--- config.mk ---
export PLATFORM = asap7
export DESIGN_NAME = usb3300_transmitter
export DESIGN_NICKNAME = d
export VERILOG_FILES = /design/src/rtl/usb3300_transmitter.sv
export SDC_FILE = /design/constraint.sdc
export NUM_CORES = 1
export LEC_CHECK = 0
export BUFFER_PORTS_ARGS = -buffer_cell BUFx2_ASAP7_75t_R
export CAP_MARGIN = 20
export CORE_ASPECT_RATIO = 0.5
export CORE_MARGIN = 2
export CORE_UTILIZATION = 60
export CORNER = TC
export DETAILED_ROUTE_END_ITERATION = 10
export GPL_ROUTABILITY_DRIVEN = 0
export MAX_ROUTING_LAYER = M5
export PLACE_DENSITY = 0.84
export SLEW_MARGIN = 0
export SYNTH_ARGS = -nofsm -noshare
export SYNTH_HDL_FRONTEND = slang
export SYNTH_SLANG_ARGS = --single-unit
export TNS_END_PERCENT = 1
--- constraint.sdc ---
# times in ps, capacitances in fF
create_clock -name clk -period 820 [get_ports clk]
set_input_delay 164 -clock clk [delete_from_list [all_inputs] [get_ports clk]]
set_output_delay 164 -clock clk [all_outputs]
set_load 1 [all_outputs]
--- src/rtl/usb3300_transmitter.sv ---
// ULPI link-side transmitter for the USB3300: sends TX CMD + two data bytes, then STP.
// All outputs are registered from the next-state decision, so nothing combinational reaches a pin.
//
// state | meaning
// IDLE  | bus idle, waiting for start
// TXCMD | presenting TX CMD {0100,PID}; yields to the PHY while DIR is high
// BYTE1 | presenting D1 until NXT
// BYTE2 | presenting D2 until NXT
// STOP  | one cycle of STP with 00, normal completion
// ABORT | PHY took the bus mid-packet; wait for DIR low
// TERM  | NXT timeout, one cycle of STP with FF
module usb3300_transmitter #(
  parameter int unsigned NXT_TIMEOUT = 255
) (
  input  logic       clk,
  input  logic       rst,
  input  logic       start,
  input  logic [7:0] PID,
  input  logic [7:0] D1,
  input  logic [7:0] D2,
  input  logic       DIR,
  input  logic       NXT,
  output logic [7:0] DATA_OUT,
  output logic       DATA_OE,
  output logic       STP,
  output logic       busy,
  output logic       done,
  output logic       err
);

  localparam logic [15:0] TMO = 16'(NXT_TIMEOUT);

  typedef enum logic [2:0] {IDLE, TXCMD, BYTE1, BYTE2, STOP, ABORT, TERM} state_t;

  state_t      state, state_n;
  logic [3:0]  pid_q, pid_n;
  logic [7:0]  d1_q, d1_n, d2_q, d2_n;
  logic [15:0] cnt, cnt_n;
  logic        dir_q;
  logic        waiting, timeout_hit;

  logic [7:0]  data_out_n;
  logic        oe_n, stp_n, busy_n, done_n, err_n;

  logic        unused_pid_hi;
  assign unused_pid_hi = ^PID[7:4];

  assign waiting     = (state == TXCMD) || (state == BYTE1) || (state == BYTE2);
  assign timeout_hit = (cnt + 16'd1) == TMO;

  always_ff @(posedge clk or negedge rst) begin
    if (!rst) begin
      state    <= IDLE;
      pid_q    <= 4'h0;
      d1_q     <= 8'h00;
      d2_q     <= 8'h00;
      cnt      <= 16'h0000;
      dir_q    <= 1'b0;
      DATA_OUT <= 8'h00;
      DATA_OE  <= 1'b1;
      STP      <= 1'b0;
      busy     <= 1'b0;
      done     <= 1'b0;
      err      <= 1'b0;
    end else begin
      state    <= state_n;
      pid_q    <= pid_n;
      d1_q     <= d1_n;
      d2_q     <= d2_n;
      cnt      <= cnt_n;
      dir_q    <= DIR;
      DATA_OUT <= data_out_n;
      DATA_OE  <= oe_n;
      STP      <= stp_n;
      busy     <= busy_n;
      done     <= done_n;
      err      <= err_n;
    end
  end

  always_comb begin
    state_n = state;
    pid_n   = pid_q;
    d1_n    = d1_q;
    d2_n    = d2_q;
    unique case (state)
      IDLE: begin
        if (start && !DIR && !dir_q) begin
          state_n = TXCMD;
          pid_n   = PID[3:0];
          d1_n    = D1;
          d2_n    = D2;
        end
      end
      // NXT only counts once the bus has actually been driven for a full cycle
      TXCMD: begin
        if (!DIR) begin
          if (NXT && DATA_OE)           state_n = BYTE1;
          else if (!NXT && timeout_hit) state_n = TERM;
        end
      end
      BYTE1: begin
        if (DIR)              state_n = ABORT;
        else if (NXT)         state_n = BYTE2;
        else if (timeout_hit) state_n = TERM;
      end
      BYTE2: begin
        if (DIR)              state_n = ABORT;
        else if (NXT)         state_n = STOP;
        else if (timeout_hit) state_n = TERM;
      end
      STOP:    state_n = IDLE;
      TERM:    state_n = IDLE;
      ABORT:   if (!DIR) state_n = IDLE;
      default: state_n = IDLE;
    endcase

    if ((state_n != state) || NXT) cnt_n = 16'h0000;
    else if (waiting && !DIR)      cnt_n = cnt + 16'd1;
    else                           cnt_n = cnt;
  end

  always_comb begin
    data_out_n = 8'h00;
    oe_n       = !(DIR || dir_q);
    stp_n      = 1'b0;
    busy_n     = (state_n != IDLE);
    done_n     = (state == STOP) && (state_n == IDLE);
    err_n      = (state_n == TERM) || ((state_n == ABORT) && (state != ABORT));
    unique case (state_n)
      TXCMD:   data_out_n = {4'b0100, pid_n};
      BYTE1:   data_out_n = d1_n;
      BYTE2:   data_out_n = d2_n;
      STOP:    stp_n = 1'b1;
      ABORT:   oe_n = 1'b0;
      TERM: begin
        stp_n      = 1'b1;
        data_out_n = 8'hFF;
      end
      default: data_out_n = 8'h00;
    endcase
  end

endmodule

---- Word level (Yosys, flattened, before mapping) ----
Index checks and enable logic that the tools add are counted.
cells by class
  add/sub/neg operators ................... 1
  equal/unequal tests ..................... 14
  muxes and demuxes ....................... 22
  reductions and logical operators ........ 21
operator list
  kind                   count
  $mux 16                2
  $mux 8                 4
  $pmux 8 s4             1
  $mux 3                 10
  $add 16x1->16 const B  1
  $eq 16x8->1 const B    1
  $eq 3x3->1 const B     5
  $pmux 3 s5             1
  $eq 3x2->1 const B     4
  $mux 4                 2
  $logic_and 1x1->1      7
  $eq 3x1->1 const B     2
  $logic_not 3->1        2
  $logic_or 1x1->1       5
  $logic_not 1->1        4
  $ne 3x3->1             1
  $ne 3x3->1 const B     1
  $reduce_bool 3->1      1
  $mux 1                 2
  $reduce_bool 2->1      1
  $reduce_or 2->1        1
word-level totals
  register bits ........................... 53
  bits of input ports ..................... 29
  output and inout port bits .............. 13
  logic and storage cells ................. 70

---- Depth between registers and ports, before layout ----
Gate-level depths: netlist of the first run.
  word-level depth ........................ 10
  mapped depth ............................ 10
  gate-level depth less buffers ........... 8

---- Worst setup path before layout of the first run ----
OpenSTA, ideal clock, no wires.
  path type ............................... input -> register
  start point ............................. in DIR
  end point ............................... reg cnt[13]
  setup time .............................. 21.7 ps
  data arrival time ....................... 407.3 ps
  required time ........................... 798.3 ps
  slack ................................... 391.0 ps
  stages on the path ...................... 9
  buffers on the path ..................... 2
  path through ............................ BUFx3 -> INVx1 -> NAND2x1 -> NOR3x1 -> OR4x1 -> AOI221x1 -> XNOR2x2 -> BUFx6f -> AND4x2
between the ends
  longest elaborated chain between the ends .. 8
  elaborated cells between the ends (all ways) .. 14
  classes of those cells .................. 1 x eq/ne; 7 x mux; 6 x reduce/logical
ends and longest elaborated chain
  item                                          RTL line  source
  start: declaration                            21        input logic DIR,
  $logic_not 1->1                               88, 119
  $logic_and 1x1->1 (2 in a row)                88        if (start && !DIR && !dir_q) begin
  $mux 3                                        88
  $pmux 3 s5                                    86        unique case (state)
  $ne 3x3->1                                    118       if ((state_n != state) || NXT) cnt_n = 16'h0000;
  $logic_or 1x1->1                              118
  $mux 16 or $reduce_bool 2->1 (tied branches)  n/a
  end signal: assignment                        70        cnt <= cnt_n;
  end: declaration                              38        logic [15:0] cnt, cnt_n;
Several ways; a longest one is shown, not always the timed one.
A chain may end at the register's enable or synchronous reset.

---- Worst setup path after layout of the first run ----
  start point ............................. reg cnt[1]
  end point ............................... reg DATA_OUT[2]
between the ends
  longest elaborated chain between the ends .. 9
  elaborated cells between the ends (all ways) .. 17
  classes of those cells .................. 1 x add/sub; 5 x eq/ne; 10 x mux; 1 x reduce/logical
ends and longest elaborated chain
  item                                RTL line  source
  $add 16x1->16 (*)                   49        assign timeout_hit = (cnt + 16'd1) == TMO;
  $eq 16x8->1 (*)                     49
  $logic_and 1x1->1                   99        else if (!NXT && timeout_hit) state_n = TERM;
  $mux 3                              99
  $mux 3                              98        if (NXT && DATA_OE) state_n = BYTE1;
  $mux 3                              97        if (!DIR) begin
  $pmux 3 s5 (*)                      86
  $eq 3x3->1 (tied with other cells)  130       unique case (state_n)
  $pmux 8 s4 (*)                      130
  via data_out_n[2]                   42        logic [7:0] data_out_n;
  end signal: assignment              72        DATA_OUT <= data_out_n;
  end: declaration                    23        output logic [7:0] DATA_OUT,
Mark *: on every way through the listed nets, which the timed path passes. The rest lies on a longest branch.

==> results of run 1 <==
[final cells by class]
type / instances / area [um^2] / share of cell area
Inverter: 23 / 1.05 / 0.0229
Tie cell: 53 / 2.32 / 0.0505
Tap cell: 40 / 1.17 / 0.0254
Multi-Input combinational cell: 171 / 17.4 / 0.378
Sequential cell: 53 / 20.1 / 0.438
Clock buffer: 6 / 0.714 / 0.0156
Timing Repair Buffer: 38 / 2.78 / 0.0607
Clock inverter: 2 / 0.394 / 0.00858
[cells by family after synthesis]
| kind of cell | Yosys count | share of synthesized area |
|---|---|---|
| compound gates | 45 | 0.120 |
| xor+xnor | 10 | 0.0400 |
| buf+inv | 37 | 0.0654 |
| flops | 53 | 0.501 |
| other cells | 1 | 0.00109 |
| simple gates | 116 | 0.273 |
[where the power goes]
group	leakage [nW]	internal, mW	switching [mW]
Sequential	8.94	0.0911	0.0110
Clock	1.12	0.0177	0.0256
Combinational	21.6	0.0445	0.0472
Total	31.7	0.153	0.0838
[worst max-delay path by stage]
| stage | start | endpoint | slack, ps | cells past startpoint |
|---|---|---|---|---|
| 3_3_place_gp | DIR | cnt[2] | 310 | 8 |
| 2_1_floorplan | DIR | cnt[13] | 391 | 9 |
| 4_1_cts | cnt[1] | DATA_OUT[2] | 339 | 8 |
| 3_5_place_dp | DIR | cnt[4] | 300 | 8 |
| 6_report | cnt[1] | DATA_OUT[2] | 335 | 8 |
| 5_1_grt | cnt[1] | DATA_OUT[0] | 317 | 8 |
[layer usage]
layer	routed length, um	up-vias	GRT usage
M1	-	1010	-
M2	251	1460	0.127
M3	360	171	0.113
M4	65	34	0.0174
M5	37	0	0.0196
M6	0	0	-
M7	0	-	-
[layout by cell type (no fill, tap or decap), drive strengths merged]
cell type,synthesis,final
OAI21,4,4
BUF,14,44
AND2,7,7
NAND2,31,31
AND3,14,14
NOR3,3,3
AO32,4,4
AO21,7,7
XOR2,5,5
DFFASRHQN,53,53
AOI22,1,1
OA211,4,4
OR4,8,8
OR5,4,4
AOI221,1,1
XNOR2,5,5
NOR2,2,2
CKINVDC,0,1
OA21,24,24
OR2,12,12
TIEHI,1,53
AND4,10,10
OR3,25,25
INV,23,24
[worst max-delay path, stage by stage (launching register included)]
cell and delay (ps):
DFFASRHQNx1 80, OR4x1 66, OR4x1 56, AOI22x1 27, OR3x1 24, AOI221x1 71, INVx2 60, AND3x1 46
AO32x1 32
[flip-flops by register name, indices dropped and copies added, names as in the netlist]
signal	count
err	1
cnt	16
d1_q	8
d2_q	8
state	3
done	1
STP	1
DATA_OE	1
busy	1
dir_q	1
DATA_OUT	8
pid_q	4
==> results.py, run 1 <==
metrics = {
    "global_route": {
        "grt_pass1_vias": 2471,
        "grt_remaining_overflow": 0,
        "grt_pass1_wl_um": 1170,
        "grt_start_max_net_pins": 54,
        "grt_usage": 0.0741,
    },
    "pwr": {
        "power.density_nw_per_um2": 5170,
        "p_total_mw": 0.237,
        "ir_drop_uv": 2120,
        "p_leak_nw": 31.7,
    },
    "floorplanning": {
        "io_pins": 42,
        "die_h_um": 9.78,
        "die-area_um2": 152,
        "start_util": 0.646,
        "die_w_um": 15.6,
        "rows": 20,
        "core_um2": 62.1,
    },
    "synthesis": {
        "synth_top_area_share": 0.501,
        "ys_ff_latch": 53,
        "synth-main-ff-cell": "DFFASRHQNx1",
        "yosysSeqAreaShare": 0.501,
        "syn_avg_cell_area_um2": 0.153,
        "async_reset_ff_frac": 1.00,
        "ys_warn_count": 1,
        "synth.top_cells.by_area": "DFFASRHQNx1, NAND2x1, OA21x2",
        "yosysMostFrequentCell": "DFFASRHQNx1",
        "synthTopCellsByCount": "DFFASRHQNx1, NAND2x1, OA21x2, OR3x1, INVx1",
        "syn_area_um2": 40.1,
        "synth_cells": 262,
        "yosys.area.top_type": "DFFASRHQNx1",
        "synthDistinctLibCells": 30,
    },
    "route": {
        "routed_via_density": 6.93,
        "route.antenna.remaining_nets": 0,
        "drt_pass1_iterations": 3,
        "drc_errors": 0,
        "drtIter0Drc": 83,
        "wl_per_cell_um": 1.85,
        "vias": 2675,
        "routed_wl_um": 715,
    },
    "critical_path": {
        "worstSetupPathType": "reg -> reg",
        "r2r_start": "cnt[1]",
        "worst_setup_path_end_kind": "register",
        "r2r_cells": 8,
        "rrSetupSlack_ps": 335,
        "crit_path_max_fanout": 12,
        "worstPathRequired_ps": 863,
        "arrival_ps": 528,
        "start_kind": "register",
        "r2r-end": "DATA_OUT[2]",
    },
    "layout": {
        "area_growth_syn_to_layout_pct": 14.4,
        "n_fill_cell": 297,
        "antenna_cells": 0,
        "nets": 374,
        "final_cells": 386,
        "design_area_um2": 45.9,
        "finish.utilization": 0.739,
        "drive_above_1_share": 0.335,
    },
    "sta": {
        "finalHoldViolCount": 0,
        "skew_ps": 3.72,
        "min_period_ps": 485,
        "fmax_mhz": 2060,
        "rsz0062_at_grt": "no",
        "fin_setup_tns_ps": 0,
        "holdWs_ps": 65.7,
        "setup_viol_count_final": 0,
        "worstMarginPinSlew_ps": 255,
        "fin_ws_ps": 335,
        "slew_violations": 0,
        "relSlewSlack": 0.203,
        "period_share": 0.592,
    },
    "hold_path": {
        "worst_hold_path.endpoint": "d1_q[2]",
        "hold_path_class": "reg -> reg",
        "holdPathStages": 2,
        "hp-start": "d1_q[2]",
    },
    "clock_network": {
        "insertion_delay_ps": 59,
        "clock-sinks": 53,
        "clockBufferDepth": 2,
        "cts_made_buffers": 5,
        "post_cts_resized": 0,
        "cts.htree.levels": 2,
        "cts-root-buf": "BUFx4",
        "postCtsSetupBuffers": 0,
        "hold_buffers": 0,
        "tritoncts": "done",
        "path_clk_slew_ps": 30,
    },
    "placement": {
        "post_dp_cell_area_um2": 44.8,
        "dp_hpwl_um": 503,
        "portBuffers": 37,
        "detailedPlace.worstSlack_ps": 300,
        "placed_cells": 378,
    },
    "flow_run": {
        "drv_cap": 0,
    },
    "outcome": {
        "status": "finished, final reports clean",
    },
}
Power figures use the tool's default switching activity.
==> run 2: changes to the inputs <==
--- a/config.mk
+++ b/config.mk
@@ -5,6 +5,7 @@
 export SDC_FILE = /design/constraint.sdc
 export NUM_CORES = 1
 export LEC_CHECK = 0
+export ABC_AREA = 1
 export BUFFER_PORTS_ARGS = -buffer_cell BUFx2_ASAP7_75t_R
 export CAP_MARGIN = 20
 export CORE_ASPECT_RATIO = 0.5
@@ -14,7 +15,7 @@
 export DETAILED_ROUTE_END_ITERATION = 10
 export GPL_ROUTABILITY_DRIVEN = 0
 export MAX_ROUTING_LAYER = M5
-export PLACE_DENSITY = 0.84
+export PLACE_DENSITY = 0.83
 export SLEW_MARGIN = 0
 export SYNTH_ARGS = -nofsm -noshare
 export SYNTH_HDL_FRONTEND = slang
==> constraint.sdc (replaced) <==
# times in ps, capacitances in fF
create_clock -name clk -period 510 [get_ports clk]
set_input_delay 102 -clock clk [delete_from_list [all_inputs] [get_ports clk]]
set_output_delay 102 -clock clk [all_outputs]
set_load 1 [all_outputs]
==> run 2 against run 1 <==
Clock power grew 60%. Clock skew rose by 1.0 ps. Global-route usage grew 0.23 points. Non-clock buffer count rose by 4. Area after synthesis is 29% higher. Register-to-register slack got worse by 290 ps. Final area is 27% higher. Maximum frequency rose by 4.8%. Via count rose by 16%.
==> results.py, run 2 <==
metrics = {
    "sta": {
        "min_period_ps": 463,
        "slew_violations": 0,
        "fin_setup_tns_ps": 0,
        "rsz0062_at_grt": "no",
        "fmax_mhz": 2160,
        "skew_ps": 4.72,
        "period_share": 0.908,
        "relSlewSlack": 0.278,
        "fin_ws_ps": 47.1,
        "setup_viol_count_final": 0,
        "worstMarginPinSlew_ps": 231,
        "finalHoldViolCount": 0,
    },
    "flow_run": {
        "drv_cap": 0,
    },
    "clock_network": {
        "insertion_delay_ps": 60,
        "post_cts_resized": 0,
        "cts_made_buffers": 5,
        "clockBufferDepth": 2,
        "clock-sinks": 53,
        "cts-root-buf": "BUFx4",
        "tritoncts": "done",
        "hold_buffers": 0,
        "cts.htree.levels": 2,
        "postCtsSetupBuffers": 0,
        "path_clk_slew_ps": 30,
    },
    "layout": {
        "multi_input_area_um2": 27.9,
        "largest_reg_flops": 16,
        "layout_common_cells": "DFFASRHQNx1, TIEHIx1, NOR2x1, INVx1, BUFx2",
        "drive_above_1_share": 0.248,
        "n_fill_cell": 415,
        "antenna_cells": 0,
        "area_growth_syn_to_layout_pct": 12.5,
        "regMostFlops": "cnt",
        "nets": 468,
        "final_cells": 486,
        "seqCellArea_um2": 20.1,
        "design_area_um2": 58.1,
    },
    "synthesis": {
        "ys_warn_count": 1,
        "ys_ff_latch": 53,
        "synthTopCellsByCount": "DFFASRHQNx1, NOR2x1, INVx1",
        "synth_cells": 349,
        "yosysSeqAreaShare": 0.389,
        "yosysMostFrequentCell": "DFFASRHQNx1",
        "synth.top_cells.by_area": "DFFASRHQNx1, NOR2x1, NOR3x2",
        "synth-main-ff-cell": "DFFASRHQNx1",
        "yosys.area.top_type": "DFFASRHQNx1",
        "syn_avg_cell_area_um2": 0.148,
        "syn_area_um2": 51.7,
        "synthDistinctLibCells": 29,
        "async_reset_ff_frac": 1.00,
        "synth_top_area_share": 0.389,
    },
    "critical_path": {
        "crit_slowest_cell": "DFFASRHQNx1",
        "worstSetupPathType": "reg -> reg",
        "crit_top_cell": "NOR2x1",
        "cp_top_family": "simple AND/OR/NAND/NOR gates",
        "path_cells": "NOR2x2 -> NAND2x2 -> NOR3x2 -> NAND2x2 -> INVx1 -> NOR2x1 -> NOR2x1 -> NAND2x1 -> NOR2x1 -> NAND2x1 -> OAI21x1 -> NOR3x1 -> XOR2x2 -> BUFx6f -> NOR3x2",
        "start_kind": "register",
        "crit_start": "cnt[1]",
        "critPathBufInv": 2,
        "r2r_start": "cnt[1]",
        "worstPathRequired_ps": 550,
        "slowest_delay_ps": 82,
        "crit_path_max_fanout": 9,
        "arrival_ps": 503,
        "worst_setup_path_end_kind": "register",
    },
    "pwr": {
        "ir_drop_uv": 4330,
        "power.density_nw_per_um2": 8950,
        "p_leak_nw": 38.0,
    },
    "global_route": {
        "grt_pass1_vias": 2987,
        "grt_start_max_net_pins": 54,
        "grt_usage": 0.0764,
        "grt_pass1_wl_um": 1410,
        "grt_remaining_overflow": 0,
    },
    "placement": {
        "placed_cells": 478,
        "dp_hpwl_um": 651,
        "detailedPlace.worstSlack_ps": 53.5,
        "portBuffers": 37,
        "post_dp_cell_area_um2": 57.2,
    },
    "floorplanning": {
        "io_pins": 42,
        "rows": 23,
        "start_util": 0.637,
        "core_um2": 81.2,
        "die_h_um": 10.6,
        "die_w_um": 17.1,
        "die-area_um2": 181,
    },
    "route": {
        "routed_via_density": 6.41,
        "drt_pass1_iterations": 4,
        "wl_per_cell_um": 1.72,
        "drtIter0Drc": 66,
        "vias": 3113,
        "route.antenna.remaining_nets": 0,
        "drc_errors": 0,
        "routed_wl_um": 837,
    },
    "hold_path": {
        "hp-start": "DIR",
        "hold_path_class": "in -> reg",
    },
    "outcome": {
        "status": "finished, final reports clean",
    },
}
==> run 2: cell count changes after synthesis, sizes merged, moves of 16 or more <==
cell and delta:
INV +28, NOR3 +17, NAND3 +16, OA21 -23, NOR2 +57, AO21 +27, OR3 -21
==> run 2: report_power, final <==
part	leakage (nW)	switching (mW)	total [mW]	internal, mW
Sequential	8.32	0.0272	0.186	0.159
Clock	1.13	0.0396	0.0691	0.0294
Combinational	28.6	0.161	0.265	0.104
Total	38.0	0.228	0.520	0.292
==> run 2: cells by family (layout without fill, tap and decap cells) <==
kind of cell / Yosys count / count (layout) / synth area share
buf+inv: 62 / 101 / 0.0694
compound gates: 74 / 74 / 0.150
flops: 53 / 53 / 0.389
other cells: 1 / 53 / 0.000847
xor+xnor: 10 / 10 / 0.0310
simple gates: 149 / 149 / 0.360
==> run 2: final cells by class <==
class / count / area share
Clock inverter: 1 / 0.00201
Inverter: 51 / 0.0394
Tap cell: 46 / 0.0231
Timing Repair Buffer: 42 / 0.0559
Clock buffer: 7 / 0.0135
Sequential cell: 53 / 0.346
Multi-Input combinational cell: 233 / 0.481
Tie cell: 53 / 0.0399
==> run 2: final timing paths <==
kind,end,slack [ps],depth (start not counted)
setup / recovery,cnt[14],47,15
hold / removal,dir_q,52,1
setup reg to reg,cnt[14],47,15
hold reg to reg,DATA_OE,67,1
max in group asynchronous,DATA_OE,329,1
min in group asynchronous,pid_q[1],85,1
==> run 2: worst reg2reg max path, stage by stage, from the launching register on <==
cell and delay [ps]:
DFFASRHQNx1 82, NOR2x2 24, NAND2x2 36, NOR3x2 38, NAND2x2 20, INVx1 12, NOR2x1 19, NOR2x1 15
NAND2x1 14, NOR2x1 21, NAND2x1 18, OAI21x1 15, NOR3x1 36, XOR2x2 40, BUFx6f 28, NOR3x2 28
==> run 2: per-layer routing <==
layer | global-route usage | part of all wire | vias to the layer above | wire length, um
M5 | 0.0187 | 0.045 | 0 | 38
M3 | 0.118 | 0.50 | 146 | 417
M6 | - | 0 | 0 | 0
M1 | - | - | 1228 | -
M2 | 0.132 | 0.38 | 1709 | 314
M7 | - | 0 | - | 0
M4 | 0.0162 | 0.079 | 30 | 66
==> run 2: through the flow <==
step	total power, mW	hold slack (ps)	util
2_1_floorplan	0.428	65.8	-
3_3_place_gp	0.450	67.6	0.705
3_5_place_dp	0.455	68.1	0.705
4_1_cts	0.522	51.0	0.716
5_1_grt	0.540	48.7	0.716
6_report	0.520	52.5	0.716
==> run 3: changes to the inputs <==
--- a/config.mk
+++ b/config.mk
@@ -8,14 +8,16 @@
 export ABC_AREA = 1
 export BUFFER_PORTS_ARGS = -buffer_cell BUFx2_ASAP7_75t_R
 export CAP_MARGIN = 20
+export CELL_PAD_IN_SITES_DETAIL_PLACEMENT = 0
+export CELL_PAD_IN_SITES_GLOBAL_PLACEMENT = 1
 export CORE_ASPECT_RATIO = 0.5
 export CORE_MARGIN = 2
-export CORE_UTILIZATION = 60
+export CORE_UTILIZATION = 48
 export CORNER = TC
 export DETAILED_ROUTE_END_ITERATION = 10
 export GPL_ROUTABILITY_DRIVEN = 0
 export MAX_ROUTING_LAYER = M5
-export PLACE_DENSITY = 0.83
+export PLACE_DENSITY = 0.81
 export SLEW_MARGIN = 0
 export SYNTH_ARGS = -nofsm -noshare
 export SYNTH_HDL_FRONTEND = slang
==> run 3 against run 2 <==
Non-clock buffer count increased by 3. Maximum frequency down 2.0%. Wire length grew 4.2%. Clock skew shrank 0.23 ps. Via count increased by 2.3%. First-iteration DRC count rose by 21%. Final cell count rose by 1.9%. Global-route usage down 0.67 points. Sequential share of layout area down 0.29 points. Combinational power up 2%. Largest power group unchanged.
==> results.py, run 3 (synthesized netlist as in run 2, its figures left out) <==
metrics = {
    "outcome": {
        "status": "finished, final reports clean",
    },
    "clock_network": {
        "tritoncts": "done",
        "cts_made_buffers": 5,
        "path_clk_slew_ps": 30,
        "postCtsSetupBuffers": 0,
        "clock-sinks": 53,
        "clockBufferDepth": 2,
        "post_cts_resized": 0,
        "insertion_delay_ps": 60,
        "cts-root-buf": "BUFx4",
        "cts.htree.levels": 2,
        "hold_buffers": 0,
    },
    "layout": {
        "largest_reg_flops": 16,
        "n_fill_cell": 528,
        "multi_input_area_um2": 27.9,
        "layout_common_cells": "DFFASRHQNx1, TIEHIx1, NOR2x1, INVx1, BUFx2",
        "drive_above_1_share": 0.253,
        "regMostFlops": "cnt",
        "final_cells": 495,
        "area_growth_syn_to_layout_pct": 13.5,
        "nets": 471,
        "antenna_cells": 0,
        "seqCellArea_um2": 20.1,
    },
    "pwr": {
        "ir_drop_uv": 2470,
        "p_leak_nw": 38.5,
        "p_total_mw": 0.525,
        "power.density_nw_per_um2": 8950,
    },
    "critical_path": {
        "arrival_ps": 528,
        "worstSetupPathType": "reg -> reg",
        "worstPathRequired_ps": 565,
        "start_kind": "register",
        "crit_path_max_fanout": 8,
        "worst_setup_path_end_kind": "register",
        "rrSetupSlack_ps": 37,
        "r2r_start": "cnt[1]",
        "r2r-end": "cnt[10]",
        "r2r_cells": 16,
    },
    "sta": {
        "skew_ps": 4.49,
        "min_period_ps": 473,
        "relSlewSlack": 0.547,
        "setup_viol_count_final": 0,
        "fmax_mhz": 2120,
        "slew_violations": 0,
        "worstMarginPinSlew_ps": 145,
        "period_share": 0.926,
        "rsz0062_at_grt": "no",
        "finalHoldViolCount": 0,
        "fin_setup_tns_ps": 0,
    },
    "global_route": {
        "grt_remaining_overflow": 0,
        "grt_pass1_vias": 3115,
        "grt_usage": 0.0697,
        "gr-usage-m4": 0.0169,
        "m2_usage": 0.121,
        "use_m3": 0.107,
        "grt_pass1_wl_um": 1480,
        "busiest_layer": "M2",
        "grt_start_max_net_pins": 41,
    },
    "floorplanning": {
        "io_pins": 42,
        "die_h_um": 11.3,
        "rows": 26,
        "start_util": 0.505,
        "die-area_um2": 212,
        "die_w_um": 18.7,
        "core_um2": 102,
    },
    "placement": {
        "placed_cells": 487,
        "portBuffers": 37,
        "dp_hpwl_um": 687,
    },
    "flow_run": {
        "drv_cap": 0,
    },
    "route": {
        "wl_m4_um": 60,
        "wl_per_cell_um": 1.76,
        "drc_errors": 0,
        "drtIter0Drc": 80,
        "m2_length_um": 352,
        "vias": 3184,
        "routed_via_density": 6.43,
        "route.m3.wl_um": 425,
        "drt_pass1_iterations": 2,
        "route.antenna.remaining_nets": 0,
        "routed_wl_um": 872,
    },
    "hold_path": {
        "hold_path_class": "in -> async",
    },
}
==> run 3: cell types whose count changed in the layout (fill, tap and decap cells not counted) <==
cell    change
BUFx6f      +1
BUFx3       +2
==> run 3: power breakdown <==
| part | internal (mW) | switching, mW | leakage, nW | total, mW |
|---|---|---|---|---|
| Combinational | 0.108 | 0.162 | 29.1 | 0.270 |
| Clock | 0.0295 | 0.0408 | 1.13 | 0.0703 |
| Sequential | 0.159 | 0.0258 | 8.32 | 0.184 |
==> run 3: worst max path at each step <==
stage                          to  depth (start not counted)  startpoint
final                     cnt[10]                         16      cnt[1]
after detailed placement  cnt[10]                         15      cnt[1]
after floorplan           cnt[10]                         15      cnt[2]
after CTS                 cnt[10]                         16      cnt[1]
after global routing      cnt[10]                         15      cnt[4]
after global placement     cnt[7]                         15      cnt[1]
==> run 3: area by class of cell <==
type,instances,share of cell area
multi-input cells,233,0.477
flip-flops and latches,53,0.343
repair buffers,45,0.0609
tie cells,53,0.0395
inverters,51,0.0390
well taps,52,0.0259
clock buffers,7,0.0134
clock inverters,1,0.00199
==> run 3: through the flow <==
step	hold WS [ps]	area, um^2	util	setup slack, ps
2_1_floorplan	65.8	53.9	-	86.6
3_3_place_gp	67.8	57.7	0.564	45.1
3_5_place_dp	67.9	57.7	0.564	43.3
4_1_cts	49.2	58.6	0.573	35.5
5_1_grt	46.8	58.6	0.573	19.8
6_report	48.4	58.6	0.573	37.5
==> run 3: worst max-delay path, cell delays in order, from the launching register on <==
cell and delay (ps):
DFFASRHQNx1 82, NOR2x2 23, NAND2x2 35, NOR2x2 29, NAND2x2 24, NOR2x2 16
INVx2 12, NAND2x2 13, NAND2x2 15, NOR2x2 12, NAND2x2 18, OAI21x1 17
AOI21x1 31, OAI21x1 21, NAND3x2 52, BUFx6f 41, NOR3x2 14
==> run 3: per-layer routing <==
metal  up-vias  part of all wire
M3         121              0.49
M1        1233                 -
M6           0                 0
M7           -                 0
M5           0             0.038
M4          31             0.069
M2        1799              0.40
